## config.mk

```make
export PLATFORM = ihp-sg13g2
export DESIGN_NAME = iprefetch_stream_buffer
export DESIGN_NICKNAME = d
export VERILOG_FILES = /design/src/rtl/iprefetch_stream_buffer.sv
export SDC_FILE = /design/constraint.sdc
export NUM_CORES = 1
export LEC_CHECK = 0
export BUFFER_PORTS_ARGS = -buffer_cell sg13g2_buf_2
export CAP_MARGIN = 20
export CORE_ASPECT_RATIO = 1.75
export CORE_MARGIN = 25
export CORE_UTILIZATION = 25
export CTS_BUF_LIST = sg13g2_buf_4 sg13g2_buf_8
export CTS_CLUSTER_SIZE = 8
export DETAILED_ROUTE_END_ITERATION = 16
export GPL_TIMING_DRIVEN = 1
export PLACE_DENSITY = 0.53
export SLEW_MARGIN = 20
export SYNTH_ARGS = -nofsm -noshare
export SYNTH_HDL_FRONTEND = slang
export SYNTH_SLANG_ARGS = --single-unit
```

## constraint.sdc

```tcl
create_clock -name clk -period 13.7 [get_ports clk]
set_input_delay 1.37 -clock clk [delete_from_list [all_inputs] [get_ports clk]]
set_output_delay 1.37 -clock clk [all_outputs]
set_load 0.03 [all_outputs]
```

## src/rtl/iprefetch_stream_buffer.sv

```systemverilog
// Sequential-line instruction prefetch stream buffer between I-cache and slow memory.
// Optional hit/miss counters are built when PF_STATS_EN is defined.
module iprefetch_stream_buffer #(
  parameter int DEPTH  = 2,
  parameter int ADDR_W = 28
) (
  input  logic              clk,
  input  logic              proc_reset,
  input  logic              cache_read,
  input  logic              cache_write,
  input  logic [ADDR_W-1:0] cache_addr,
  input  logic [127:0]      cache_wdata,
  output logic [127:0]      cache_rdata,
  output logic              cache_ready,
  output logic              mem_read,
  output logic              mem_write,
  output logic [ADDR_W-1:0] mem_addr,
  output logic [127:0]      mem_wdata,
  input  logic [127:0]      mem_rdata,
  input  logic              mem_ready
`ifdef PF_STATS_EN
  ,
  output logic [15:0]       stat_hit,
  output logic [15:0]       stat_miss
`endif
);

  localparam int PW = (DEPTH > 1) ? $clog2(DEPTH) : 1;
  localparam int CW = $clog2(DEPTH + 1);

  typedef enum logic [1:0] {
    IDLE,
    DEMAND,
    PREFETCH,
    WRITE
  } state_e;

  state_e            state_q, state_d;
  logic [ADDR_W-1:0] tag_q  [DEPTH];
  logic [ADDR_W-1:0] tag_d  [DEPTH];
  logic [127:0]      data_q [DEPTH];
  logic [127:0]      data_d [DEPTH];
  logic [DEPTH-1:0]  valid_q, valid_d;
  logic [PW-1:0]     head_q, head_d;
  logic [CW-1:0]     count_q, count_d;
  logic [ADDR_W-1:0] next_pf_q, next_pf_d;
  logic [ADDR_W-1:0] maddr_q, maddr_d;
  logic [127:0]      wdata_q, wdata_d;
  logic [127:0]      rdata_q, rdata_d;
  logic              rd_q, rd_d;
  logic              wr_q, wr_d;
  logic              rdy_q, rdy_d;

  logic              hit;
  logic [CW-1:0]     hit_k;
  logic [PW-1:0]     hit_idx;
  logic [PW-1:0]     tail;

  function automatic logic [PW-1:0] wrap(input int v);
    return PW'(v % DEPTH);
  endfunction

  // Search only the occupied slots, oldest first; hit_k is the offset from head.
  always_comb begin
    hit     = 1'b0;
    hit_k   = '0;
    hit_idx = '0;
    for (int k = 0; k < DEPTH; k++) begin
      if (!hit && (k < int'(count_q))
          && valid_q[wrap(int'(head_q) + k)]
          && (tag_q[wrap(int'(head_q) + k)] == cache_addr)) begin
        hit     = 1'b1;
        hit_k   = CW'(k);
        hit_idx = wrap(int'(head_q) + k);
      end
    end
  end

  assign tail = wrap(int'(head_q) + int'(count_q));

  always_comb begin
    state_d   = state_q;
    tag_d     = tag_q;
    data_d    = data_q;
    valid_d   = valid_q;
    head_d    = head_q;
    count_d   = count_q;
    next_pf_d = next_pf_q;
    maddr_d   = maddr_q;
    wdata_d   = wdata_q;
    rdata_d   = rdata_q;
    rd_d      = rd_q;
    wr_d      = wr_q;
    rdy_d     = 1'b0;
    unique case (state_q)
      IDLE: begin
        if (!rdy_q) begin
          if (cache_write) begin
            for (int k = 0; k < DEPTH; k++) begin
              if (valid_q[k] && (tag_q[k] == cache_addr)) begin
                valid_d[k] = 1'b0;
              end
            end
            wr_d    = 1'b1;
            maddr_d = cache_addr;
            wdata_d = cache_wdata;
            state_d = WRITE;
          end else if (cache_read && hit) begin
            rdy_d   = 1'b1;
            rdata_d = data_q[hit_idx];
            for (int k = 0; k < DEPTH; k++) begin
              if (CW'(k) <= hit_k) begin
                valid_d[wrap(int'(head_q) + k)] = 1'b0;
              end
            end
            head_d  = wrap(int'(hit_idx) + 1);
            count_d = count_q - hit_k - CW'(1);
            state_d = (int'(count_d) < DEPTH) ? PREFETCH : IDLE;
          end else if (cache_read) begin
            valid_d = '0;
            head_d  = '0;
            count_d = '0;
            rd_d    = 1'b1;
            maddr_d = cache_addr;
            state_d = DEMAND;
          end
        end
      end
      DEMAND: begin
        if (mem_ready) begin
          rd_d      = 1'b0;
          rdy_d     = 1'b1;
          rdata_d   = mem_rdata;
          next_pf_d = maddr_q + ADDR_W'(1);
          state_d   = PREFETCH;
        end
      end
      PREFETCH: begin
        // One idle cycle separates consecutive memory requests.
        if (rd_q && mem_ready) begin
          tag_d[tail]   = next_pf_q;
          data_d[tail]  = mem_rdata;
          valid_d[tail] = 1'b1;
          count_d       = count_q + CW'(1);
          next_pf_d     = next_pf_q + ADDR_W'(1);
          rd_d          = 1'b0;
          if (int'(count_q) + 1 >= DEPTH) begin
            state_d = IDLE;
          end
        end else if (!rd_q) begin
          rd_d    = 1'b1;
          maddr_d = next_pf_q;
        end
      end
      WRITE: begin
        if (mem_ready) begin
          wr_d    = 1'b0;
          rdy_d   = 1'b1;
          state_d = IDLE;
        end
      end
      default: state_d = IDLE;
    endcase
  end

  always_ff @(posedge clk or posedge proc_reset) begin
    if (proc_reset) begin
      state_q   <= IDLE;
      tag_q     <= '{default: '0};
      data_q    <= '{default: '0};
      valid_q   <= '0;
      head_q    <= '0;
      count_q   <= '0;
      next_pf_q <= '0;
      maddr_q   <= '0;
      wdata_q   <= '0;
      rdata_q   <= '0;
      rd_q      <= 1'b0;
      wr_q      <= 1'b0;
      rdy_q     <= 1'b0;
    end else begin
      state_q   <= state_d;
      tag_q     <= tag_d;
      data_q    <= data_d;
      valid_q   <= valid_d;
      head_q    <= head_d;
      count_q   <= count_d;
      next_pf_q <= next_pf_d;
      maddr_q   <= maddr_d;
      wdata_q   <= wdata_d;
      rdata_q   <= rdata_d;
      rd_q      <= rd_d;
      wr_q      <= wr_d;
      rdy_q     <= rdy_d;
    end
  end

  assign cache_rdata = rdata_q;
  assign cache_ready = rdy_q;
  assign mem_read    = rd_q;
  assign mem_write   = wr_q;
  assign mem_addr    = maddr_q;
  assign mem_wdata   = wdata_q;

`ifdef PF_STATS_EN
  logic [15:0] hit_cnt_q;
  logic [15:0] miss_cnt_q;
  logic        acc_rd;

  assign acc_rd = (state_q == IDLE) && !rdy_q && cache_read && !cache_write;

  always_ff @(posedge clk or posedge proc_reset) begin
    if (proc_reset) begin
      hit_cnt_q  <= '0;
      miss_cnt_q <= '0;
    end else begin
      if (acc_rd && hit && (hit_cnt_q != 16'hFFFF)) begin
        hit_cnt_q <= hit_cnt_q + 16'd1;
      end
      if (acc_rd && !hit && (miss_cnt_q != 16'hFFFF)) begin
        miss_cnt_q <= miss_cnt_q + 16'd1;
      end
    end
  end

  assign stat_hit  = hit_cnt_q;
  assign stat_miss = miss_cnt_q;
`endif

endmodule

```

Word level (Yosys, flattened, before mapping)
Cells that the tools add are included.
{ "classes": {"addsub": 9, "mux": 86, "magnitude_cmp": 16, "eq_ne": 25, "n_reduce_logical": 34, "bitwise": 11} }
{ "op_table": {"columns": ["op", "n"], "rows": [
  ["128-bit 2-to-1 mux", 8],
  ["28-bit 2-to-1 mux", 15],
  ["256-bit bitwise mux", 1],
  ["128-bit case mux with 2 select lines", 1],
  ["128-bit demux with 1-bit select", 1],
  ["28-bit == test", 4],
  ["28-bit case mux with 2 select lines", 2],
  ["28-bit by 1-bit adder with 28-bit output (second input constant)", 2],
  ["56-bit bitwise mux", 1],
  ["2-bit 2-to-1 mux", 19],
  ["28-bit demux with 1-bit select", 1],
  ["1-bit 2-to-1 mux", 28],
  ["2-bit != test (second input constant)", 12],
  ["5-bit AND reduction", 4],
  ["6-bit AND reduction", 3],
  ["3-bit != test (second input constant)", 5],
  ["1-bit logical AND", 13],
  ["2-bit nonzero test", 5],
  ["2-bit greater-or-equal comparator (second input constant)", 4],
  ["1-bit NOT with 2-bit output", 4],
  ["2-bit case mux with 2 select lines", 2],
  ["2-bit case mux with 4 select lines", 1],
  ["4-bit AND reduction", 2],
  ["1-bit by 2-bit less-than comparator with 1-bit output (second input constant)", 3],
  ["other kinds (28)", 40]
]} }
{ "totals": {"out_inout_bits": 287, "input_bits": 289, "reg_bits": 634, "elab_cells": 197} }

Depth between registers and ports, before layout
Gate-level depths: netlist (run 1).
{ "logic_depth": {"word_depth": 20, "depth_mapped": 16, "ltp_nobuf": 9} }

Worst setup path after synthesis (run 1)
OpenSTA, ideal clock, no wires.
{ "synth_path": {"path_type": "in2reg", "startpoint": "in cache_addr[1]", "endpoint": "reg rdata_q[0] (netlist: cache_rdata[0])", "setup_time_ns": 0.122, "path_stages": 14, "arrival_ns": 2.814, "n_path_buf": 5, "setup_slack_ns": 10.764, "required_ns": 13.578, "cell_sequence": "buf_4 -> nand2b_1 -> nand4_1 -> nor4_1 -> nand3_1 -> and2_1 -> o21ai_1 -> buf_4 -> nand2_1 -> nand2_2 -> buf_8 -> buf_8 -> buf_8 -> mux2_1"} }
{ "synth_via": {"elab_chain_len": 16, "word_cells_on_any_way": 22, "cone_classes": "3 x eq/ne; 11 x mux; 1 x bitwise; 7 x reduce/logical"} }
{ "synth_lines": {"columns": ["element", "line_no", "source"], "rows": [
  ["start: declaration", "11", "input logic [ADDR_W-1:0] cache_addr,"],
  ["28-bit == test", "71", "&& (tag_q[wrap(int'(head_q) + k)] == cache_addr)) begin"],
  ["1-bit logical AND", "71", null],
  ["1-bit 2-to-1 mux", "69", "if (!hit && (k < int'(count_q))"],
  ["1-bit zero test", "69", null],
  ["1-bit logical AND", "69", null],
  ["1-bit logical AND", "70", "&& valid_q[wrap(int'(head_q) + k)]"],
  ["1-bit logical AND", "71", null],
  ["1-bit 2-to-1 mux", "69", null],
  ["1-bit NOT with 2-bit output (implied by the code)", "110", "rdata_d = data_q[hit_idx];"],
  ["128-bit 2-to-1 mux (implied by the code) (3 in a row)", "110", null],
  ["128-bit 2-to-1 mux", "108", "end else if (cache_read && hit) begin"],
  ["128-bit 2-to-1 mux", "98", "if (cache_write) begin"],
  ["128-bit 2-to-1 mux", "97", "if (!rdy_q) begin"],
  ["128-bit case mux with 2 select lines", "95", "unique case (state_q)"],
  ["end signal: assignment", "191", "rdata_q <= rdata_d;"],
  ["end: declaration", "49", "logic [127:0] rdata_q, rdata_d;"]
]} }
Several ways; a longest one is shown, not always the timed one. The select of a mux whose other input is x is not followed.
A chain may end at the register's enable or synchronous reset.

Worst setup path in the final report (run 1)
{ "layout_path": {"startpoint": "in cache_addr[25]", "endpoint": "reg rdata_q[104] (netlist: cache_rdata[104])"} }
The elaborated chain is that of the path after synthesis.

==> results of run 1 <==
==> kinds of logic after synthesis <==
logic type	after synthesis	synth area share
compound gates	548	0.106
xor+xnor	78	0.0208
buf+inv	518	0.0747
flops	634	0.570
mux	402	0.134
simple gates	643	0.0955
==> flip-flops by register name, indices dropped and copies added, names as in the netlist, 28 cells and up <==
name and cells:
tag_q 56, data_q 256, mem_addr 28, cache_rdata 128
mem_wdata 128, next_pf_q 28
==> synthesized netlist by cell type (7+ instances only) <==
cell | instances | area share
and4_1 | 7 | 0.0019
nand4_1 | 32 | 0.0064
xnor2_1 | 77 | 0.021
a221oi_1 | 130 | 0.035
nor3_1 | 19 | 0.0032
mux2_1 | 402 | 0.13
buf_1 | 152 | 0.020
nand2_1 | 309 | 0.041
nand2b_1 | 34 | 0.0057
nand3_1 | 32 | 0.0053
a21o_1 | 12 | 0.0028
buf_8 | 33 | 0.014
o21ai_1 | 336 | 0.056
and2_1 | 18 | 0.0030
nor2_1 | 149 | 0.020
dfrbpq_1 | 634 | 0.57
buf_2 | 34 | 0.0057
buf_4 | 28 | 0.0075
inv_1 | 271 | 0.027
or2_1 | 11 | 0.0018
a21oi_1 | 56 | 0.0093
a22oi_1 | 13 | 0.0026
==> path summary, 6_finish.rpt <==
check | endpoint | slack [ns]
worst max-delay path | cache_rdata[104] | 9.36
worst min-delay path | cache_rdata[53] | 0.28
worst max register to register | cache_rdata[104] | 9.64
worst min register to register | cache_rdata[53] | 0.28
max in group asynchronous | data_q[139] | 9.97
min in group asynchronous | cache_rdata[82] | 1.33
==> cells in the final DEF, fill, tap and decap left out, drive strengths merged, types with 34 or more instances in the layout <==
cell type,count
a21oi,57
a221oi,130
buf,1028
dfrbpq,634
inv,275
mux2,402
nand2,311
nand2b,34
nor2,150
o21ai,336
xnor2,77
==> worst max-delay path, cell delays in order <==
cell and delay, ns:
buf_2 0.12, xnor2_1 0.12, nand4_1 0.22, nor4_1 0.31, nand3_1 0.13, and2_1 0.12
o21ai_1 0.24, nand2_1 0.14, nand2_2 0.10, buf_1 0.33, buf_1 0.25, buf_1 0.20
buf_1 0.31, buf_1 0.21, buf_1 0.25, mux2_1 0.21
==> cell type report <==
cell class / count / area share
flip-flops and latches: 634 / 0.498
multi-input cells: 1671 / 0.311
repair buffers: 914 / 0.123
clock buffers: 114 / 0.0431
inverters: 271 / 0.0237
clock inverters: 4 / 0.000553
diodes: 1 / 0.0000873
==> metal layers <==
metal   up-vias  track usage  wire length (um)
Metal1    11646            -                 -
Metal2    10929        0.178             79900
Metal3      619        0.102             62800
Metal4        2      0.00852              7680
Metal5        -            0                28
==> power by group through the flow <==
stage | sequential (uW) | clock (uW) | combinational (uW)
6_report | 4100 | 1120 | 2470
5_1_grt | 4170 | 1200 | 2680
4_1_cts | 4110 | 1130 | 2490
3_5_place_dp | 4130 | 0 | 2480
3_3_place_gp | 4120 | 0 | 2480
2_1_floorplan | 4480 | 0 | 1340
==> stage by stage <==
step	std cells	hold WS (ns)	utilization
global placement	3490	0.273	0.275
floorplan	2823	0.279	-
finish	3609	0.282	0.287
detailed placement	3490	0.275	0.275
CTS	3608	0.285	0.287
global route	3609	0.305	0.287
==> results by group, run 1 <==
Outcome
  – Run status: finished with violations
  – Failing checks: fanout limit

Power and ir drop
  – Logic gate share of total power: 0.321
  – Power after layout: 7690 uW
  – Internal power: around 5400 uW
  – Worst VDD drop: ~3.0 mV
  – Clock share of power: 0.146
  – P_leak: 10.0 uW
  – PwrDens: 123 mW/mm2
  – Reg power frac: 0.533
  – Sw power: 2290 uW
  – Sw Share: 0.298

Floorplanning
  – Die W: between 400 and 500 um
  – Initial Util: 0.251
  – Boundary pin count: ~580
  – Core ar.: 0.217 mm2
  – Die Y: 668 um
  – Die area: around 0.27 mm2
  – Row cnt: between 150 and 200
  – # Taps: 0

Yosys
  – Synth Instances: between 2000 and 3000
  – Post-Syn Area: 0.0545 mm2
  – Syn Area/Cell: 19.3 um2
  – Yosys reg bits: 634
  – Netlist cell types: 34
  – Ys Warns: 1
  – Mapped Nets: roughly 3100
  – Primary FF master, synth: dfrbpq_1
  – Seq/Total Area, Yosys: 0.570

Placed design
  – Area after DPL: 0.0596 mm2
  – Gpl congestion: 0.651
  – DP HPWL: 124000 um
  – Number of buffers added on ports: between 500 and 600
  – Post-place setup slack: 8.80 ns

Critical path
  – Largest fanout on the critical path: 8
  – Reg2reg start: head_q
  – Worst Setup Path Type: primary input to flip-flop
  – Crit end category: flip-flop
  – Arrival @ worst endpoint: about 4.6 ns
  – Setup crit start kind: primary input
  – Launch point of the critical path: cache_addr[25]
  – CP required: roughly 14 ns
  – R2R cell count: 17

Routing
  – # DRC: 0
  – Routed Antenna Nets: 0
  – Initial DRC count: approximately 1700
  – Via count: roughly 23000
  – Drt pass-1 iters: 5
  – WL final: 150000 um
  – Avg WL per Cell: between 40 and 50 um
  – Vias/cell: 6.43

STA
  – Minimum clock period: 4.34 ns
  – Setup ws final: 9.36 ns
  – Final worst path period share: 0.317
  – Slew headroom: 0.563
  – Setup violators final: 0
  – Final number of max-transition violations: 0
  – Final hold violation count: 0
  – Pins over their fanout limit: 1
  – Worst Skew: ~0.03 ns
  – Fmax achieved: around 230 MHz
  – Pin slew with the least headroom to its limit: 1.10 ns
  – Sum Neg Setup Slack: 0 ns
  – RSZ-0062 raised after global routing: no

Finish
  – Multi-input logic area: 0.0194 mm2
  – Final Cell Area: 0.0623 mm2
  – Layout cell share with drive strength beyond 1: 0.194
  – Layout Nets: around 3900
  – Storage cell area: 0.0311 mm2
  – Area growth, synth to finish: 14.3%
  – Fillers: 14361

Clock tree
  – Clock Sinks: 634
  – Worst-case clock buffer depth: 3
  – CTS buffer count: 98
  – # hold bufs at CTS: 0
  – Clock latency on the worst-skew pair: roughly 0.44 ns
  – Setup Buffers After CTS: 0
  – H-tree depth: 4
  – CTS tree: built
  – Post-CTS resize count: 0
  – CTS root buffer: buf_8
  – Worst-path clk slew: roughly 0.03 ns

Worst hold path
  – Hold WC Path Type: flip-flop to flip-flop
  – Hold_sp: cache_rdata[53]
  – Hold path cells: 2

GRT
  – Pin count of the biggest net entering global routing: 17
  – Total global-route track usage: 0.0701
  – Global-route wire length before repair: just over 200000 um
  – Number of global-route vias before repair: 23417
  – Antenna violations before repair: 1
  – GRT overflow: 0

Run
  – Max_cap viols: 0
Power figures use the tool's default switching activity.
==> run 2: changes to the inputs <==
- PLACE_DENSITY: 0.53 -> 0.55
- clock period: 13.7 -> 3.5 ns (I/O delays scaled with it)
==> results by group, run 2 (synthesized netlist as in run 1, its figures left out) <==
Outcome
  – Run status: finished with violations
  – Failing checks: fanout limit

Routing
  – Drt pass-1 iters: 5
  – Avg WL per Cell: between 40 and 50 um
  – WL final: between 100000 and 150000 um
  – Initial DRC count: 1546
  – Via count: 23293
  – Vias/cell: 6.40
  – Routed Antenna Nets: 0
  – # DRC: 0

STA
  – Final worst path period share: 0.821
  – Sum Neg Setup Slack: 0 ns
  – RSZ-0062 raised after global routing: no
  – Hold Slack: 0.113 ns
  – Final number of max-transition violations: 0
  – Slew headroom: 0.701
  – Final hold violation count: 0
  – Setup violators final: 0
  – Pins over their fanout limit: 1
  – Worst Skew: 0.0160 ns
  – Fmax achieved: 348 MHz
  – Pin slew with the least headroom to its limit: about 0.75 ns
  – Minimum clock period: 2.87 ns

Finish
  – # diodes: 0
  – Commonest non-fill, non-tap cells in the layout: dfrbpq_1 (634), buf_2 (613), mux2_1 (402)
  – Multi-input logic area: 0.0194 mm2
  – Largest register FFs: 256
  – Fillers: 14367
  – Layout cell share with drive strength beyond 1: 0.202
  – Top reg by flops: data_q
  – Area growth, synth to finish: 14.9%
  – Final Cell Area: 0.0626 mm2
  – Storage cell area: 0.0311 mm2
  – Commonest non-fill, non-tap cell in the layout: dfrbpq_1
  – Layout Nets: 3930

Placed design
  – Area after DPL: between 0.06 and 0.07 mm2
  – Gpl congestion: between 0.6 and 0.7
  – Number of buffers added on ports: 575
  – DP HPWL: ~120000 um

Clock tree
  – Setup Buffers After CTS: 0
  – Worst-case clock buffer depth: 3
  – Clock Sinks: between 600 and 700
  – Worst-path clk slew: 0.04 ns
  – Clock latency on the worst-skew pair: 0.42 ns
  – H-tree depth: 4
  – CTS buffer count: between 90 and 100
  – CTS root buffer: buf_8
  – CTS tree: built

Run
  – Max_cap viols: 0

Floorplanning
  – Die Y: 668 um
  – Die area: 0.269 mm2
  – Row cnt: around 160
  – Boundary pin count: 576
  – Initial Util: 0.251
  – Core ar.: 0.217 mm2
  – Die W: roughly 400 um
  – # Taps: 0

GRT
  – Number of global-route vias before repair: roughly 24000
  – Global-route wire length before repair: 205000 um
  – Antenna violations before repair: 1
  – Total global-route track usage: 0.0691
  – GRT overflow: 0
  – Pin count of the biggest net entering global routing: 17

Worst hold path
  – Hold WC Path Type: primary input to flip-flop

Power and ir drop
  – PwrDens: 473 mW/mm2
  – P_leak: 9.99 uW
  – Worst VDD drop: 11.0 mV

Critical path
  – Worst Setup Path Type: flip-flop to flip-flop
  – CP required: 3.79 ns
  – Arrival @ worst endpoint: approximately 3.2 ns
  – Crit end category: flip-flop
  – Setup crit start kind: flip-flop
  – Largest fanout on the critical path: 8
==> run 2: area by class of cell <==
type                            count  area share
Multi-Input combinational cell   1671       0.310
Sequential cell                   634       0.496
Inverter                          271      0.0236
Clock inverter                      3    0.000348
Clock buffer                       97      0.0365
Timing Repair Buffer              966       0.134
==> run 2: critical path, stage by stage (launching register included) <==
cell and delay [ns]:
dfrbpq_1 0.24, buf_2 0.19, buf_1 0.19, mux2_1 0.20
xnor2_1 0.12, nand4_1 0.17, nor4_2 0.27, o21ai_1 0.22
o21ai_1 0.11, buf_1 0.14, or2_1 0.11, a21oi_1 0.39
buf_4 0.23, mux2_1 0.15
==> run 2: repair_timing <==
item                                   in CTS  in global routing
gates resized for setup                     0                  0
hold buffers                                0                 13
endpoints found under the hold margin       0                 18
==> run 2: power breakdown <==
part	total, uW	switching [uW]	internal (uW)
logic	9720	5630	4090
clock network	3930	1880	2050
registers	16000	1300	14700
total	29600	8800	20800
==> run 2: layer usage <==
layer,wire length [um],global-route usage
Metal5,46,0
Metal2,79400,0.177
Metal3,63500,0.103
Metal4,5550,0.00331
==> run 2: final timing paths <==
kind                                    to       startpoint  slack [ns]  depth (start not counted)
max                           mem_addr[21]           head_q        0.63                         13
max reg2reg                   mem_addr[21]           head_q        0.63                         13
min                            data_q[151]    mem_rdata[23]        0.11                          3
min in group asynchronous      data_q[221]       proc_reset        0.39                          3
min reg2reg                cache_rdata[75]  cache_rdata[75]        0.28                          2
max in group asynchronous       data_q[69]       proc_reset        2.09                          7
==> run 2: stage by stage <==
step	utilization	power [uW]	worst slack, ns	instances
4_1_cts	0.288	29800	0.618	3629
3_3_place_gp	0.277	25800	0.623	3529
2_1_floorplan	-	22400	0.235	2823
3_5_place_dp	0.277	25900	0.653	3529
6_report	0.288	29600	0.627	3642
5_1_grt	0.288	31100	0.413	3642
==> run 3: changes to the inputs <==
- clock period: 3.5 -> 2.5 ns (I/O delays scaled with it)
==> results by group, run 3 (synthesized netlist as in run 1, its figures left out) <==
Floorplanning
  – Initial Util: 0.251
  – Die Y: roughly 670 um
  – Core ar.: approximately 0.22 mm2
  – Row cnt: 163
  – Die W: 403 um
  – Boundary pin count: 576
  – # Taps: 0
  – Die area: 0.269 mm2

Critical path
  – Arrival @ worst endpoint: 2.68 ns
  – CP required: 2.80 ns
  – Crit end category: flip-flop
  – Worst Setup Path Type: flip-flop to flip-flop
  – Setup crit start kind: flip-flop
  – Largest fanout on the critical path: 8

Routing
  – # DRC: 0
  – Via count: approximately 25000
  – Routed Antenna Nets: 0
  – Drt pass-1 iters: 5
  – Avg WL per Cell: 39.3 um
  – Vias/cell: 6.23
  – Initial DRC count: around 1700
  – WL final: about 160000 um

Run
  – Max_cap viols: 0

Finish
  – # diodes: 0
  – Layout cell share with drive strength beyond 1: 0.215
  – Area growth, synth to finish: 26.1%
  – Fillers: 13924
  – Top reg by flops: data_q
  – Core Util, Final: 0.317
  – Commonest non-fill, non-tap cell in the layout: buf_2
  – Commonest non-fill, non-tap cells in the layout: buf_2 (639), dfrbpq_1 (633), mux2_1 (402)
  – Layout Nets: between 4000 and 5000
  – Largest register FFs: 256

Clock tree
  – CTS root buffer: buf_8
  – H-tree depth: 4
  – Worst-path clk slew: 0.04 ns
  – CTS tree: built
  – CTS buffer count: 98
  – Clock latency on the worst-skew pair: 0.42 ns
  – Clock Sinks: 634
  – Worst-case clock buffer depth: 3

GRT
  – Pin count of the biggest net entering global routing: 17
  – Antenna violations before repair: 0
  – Number of global-route vias before repair: around 25000
  – Global-route wire length before repair: 218000 um
  – Total global-route track usage: 0.0732
  – GRT overflow: 0

Worst hold path
  – Hold WC Path Type: primary input to flip-flop

Placed design
  – Post-place setup slack: -0.120 ns
  – Number of buffers added on ports: between 500 and 600
  – Gpl congestion: 0.641
  – DP HPWL: around 120000 um

STA
  – Setup ws final: 0.123 ns
  – Sum Neg Setup Slack: 0 ns
  – Pin slew with the least headroom to its limit: 0.362 ns
  – Final number of max-transition violations: 0
  – Minimum clock period: 2.38 ns
  – RSZ-0062 raised after global routing: no
  – Slew headroom: 0.855
  – Setup violators final: 0
  – Pins over their fanout limit: 1
  – Worst Skew: 0.0146 ns
  – Final hold violation count: 0
  – Final worst path period share: 0.951
  – Fmax achieved: between 400 and 500 MHz

Power and ir drop
  – Power after layout: around 43000 uW
  – PwrDens: roughly 620 mW/mm2
  – Worst VDD drop: 18.8 mV
  – P_leak: 9.76 uW

Outcome
  – Run status: finished with violations
  – Failing checks: fanout limit
[run 3: changes by cell type in the layout (fill, tap and decap cells not counted), moves of 2 or more]
cell	change
buf_8	+72
inv_2	+2
dlygate4sd3_1	+243
buf_2	+26
buf_1	-22
buf_16	+2
buf_4	+16
[run 3: through the flow]
step	cell area [um2]	instances	hold WS, ns
floorplan	54500	2823	0.279
global placement	61700	3594	0.287
detailed placement	61700	3596	0.275
CTS	68600	3971	0.0340
global route	68700	3981	0.0241
finish	68700	3981	0.130
[run 3: critical path, cell delays in order (launching register included)]
cell and delay, ns:
dfrbpq_2 0.21, buf_8 0.10, buf_8 0.09, mux2_1 0.16, xnor2_1 0.14, nand4_1 0.14
or4_1 0.26, nand3b_1 0.17, a21oi_2 0.16, nor2_2 0.09, buf_1 0.09, buf_8 0.10
buf_16 0.09, buf_2 0.11, a221oi_1 0.20, mux2_1 0.14
[run 3: what timing repair did]
item	CTS	global route
setup buffers	0	10
hold buffers	256	0
endpoints found under the hold margin	384	0
resized for setup	0	9
endpoints found under the setup margin	0	100
[run 3: final cells by class]
class	count	area, um2	share of cell area
flip-flops and latches	634	31100	0.452
inverters	271	1490	0.0216
clock inverters	5	36.3	0.000528
clock buffers	114	2690	0.0391
multi-input cells	1671	19400	0.282
repair buffers	1286	14000	0.204
[run 3: metal layers]
metal / share of wire / vias to the layer above / track usage / wire, um
Metal1: - / 12399 / - / -
Metal2: 0.53 / 11722 / 0.186 / 83700
Metal3: 0.42 / 679 / 0.109 / 66300
Metal4: 0.042 / 4 / 0.00528 / 6500
Metal5: 0.000038 / - / 0 / 6
[run 3: path summary, 6_finish.rpt]
| check | startpoint | endpoint | slack [ns] | cells after the start |
|---|---|---|---|---|
| max | head_q | cache_rdata[107] | 0.12 | 15 |
| min | cache_write | state_q[1] | 0.13 | 3 |
| max reg2reg | head_q | cache_rdata[107] | 0.12 | 15 |
| min reg2reg | cache_rdata[5] | cache_rdata[5] | 0.28 | 2 |
| max in group asynchronous | proc_reset | mem_wdata[0] | 1.58 | 6 |
| min in group asynchronous | proc_reset | data_q[61] | 0.25 | 3 |
[run 3: power by group]
group / internal, uW / switching (uW)
Sequential: 20600 / 1810
Combinational: 6320 / 8160
Clock: 3360 / 2720
Total: 30200 / 12700
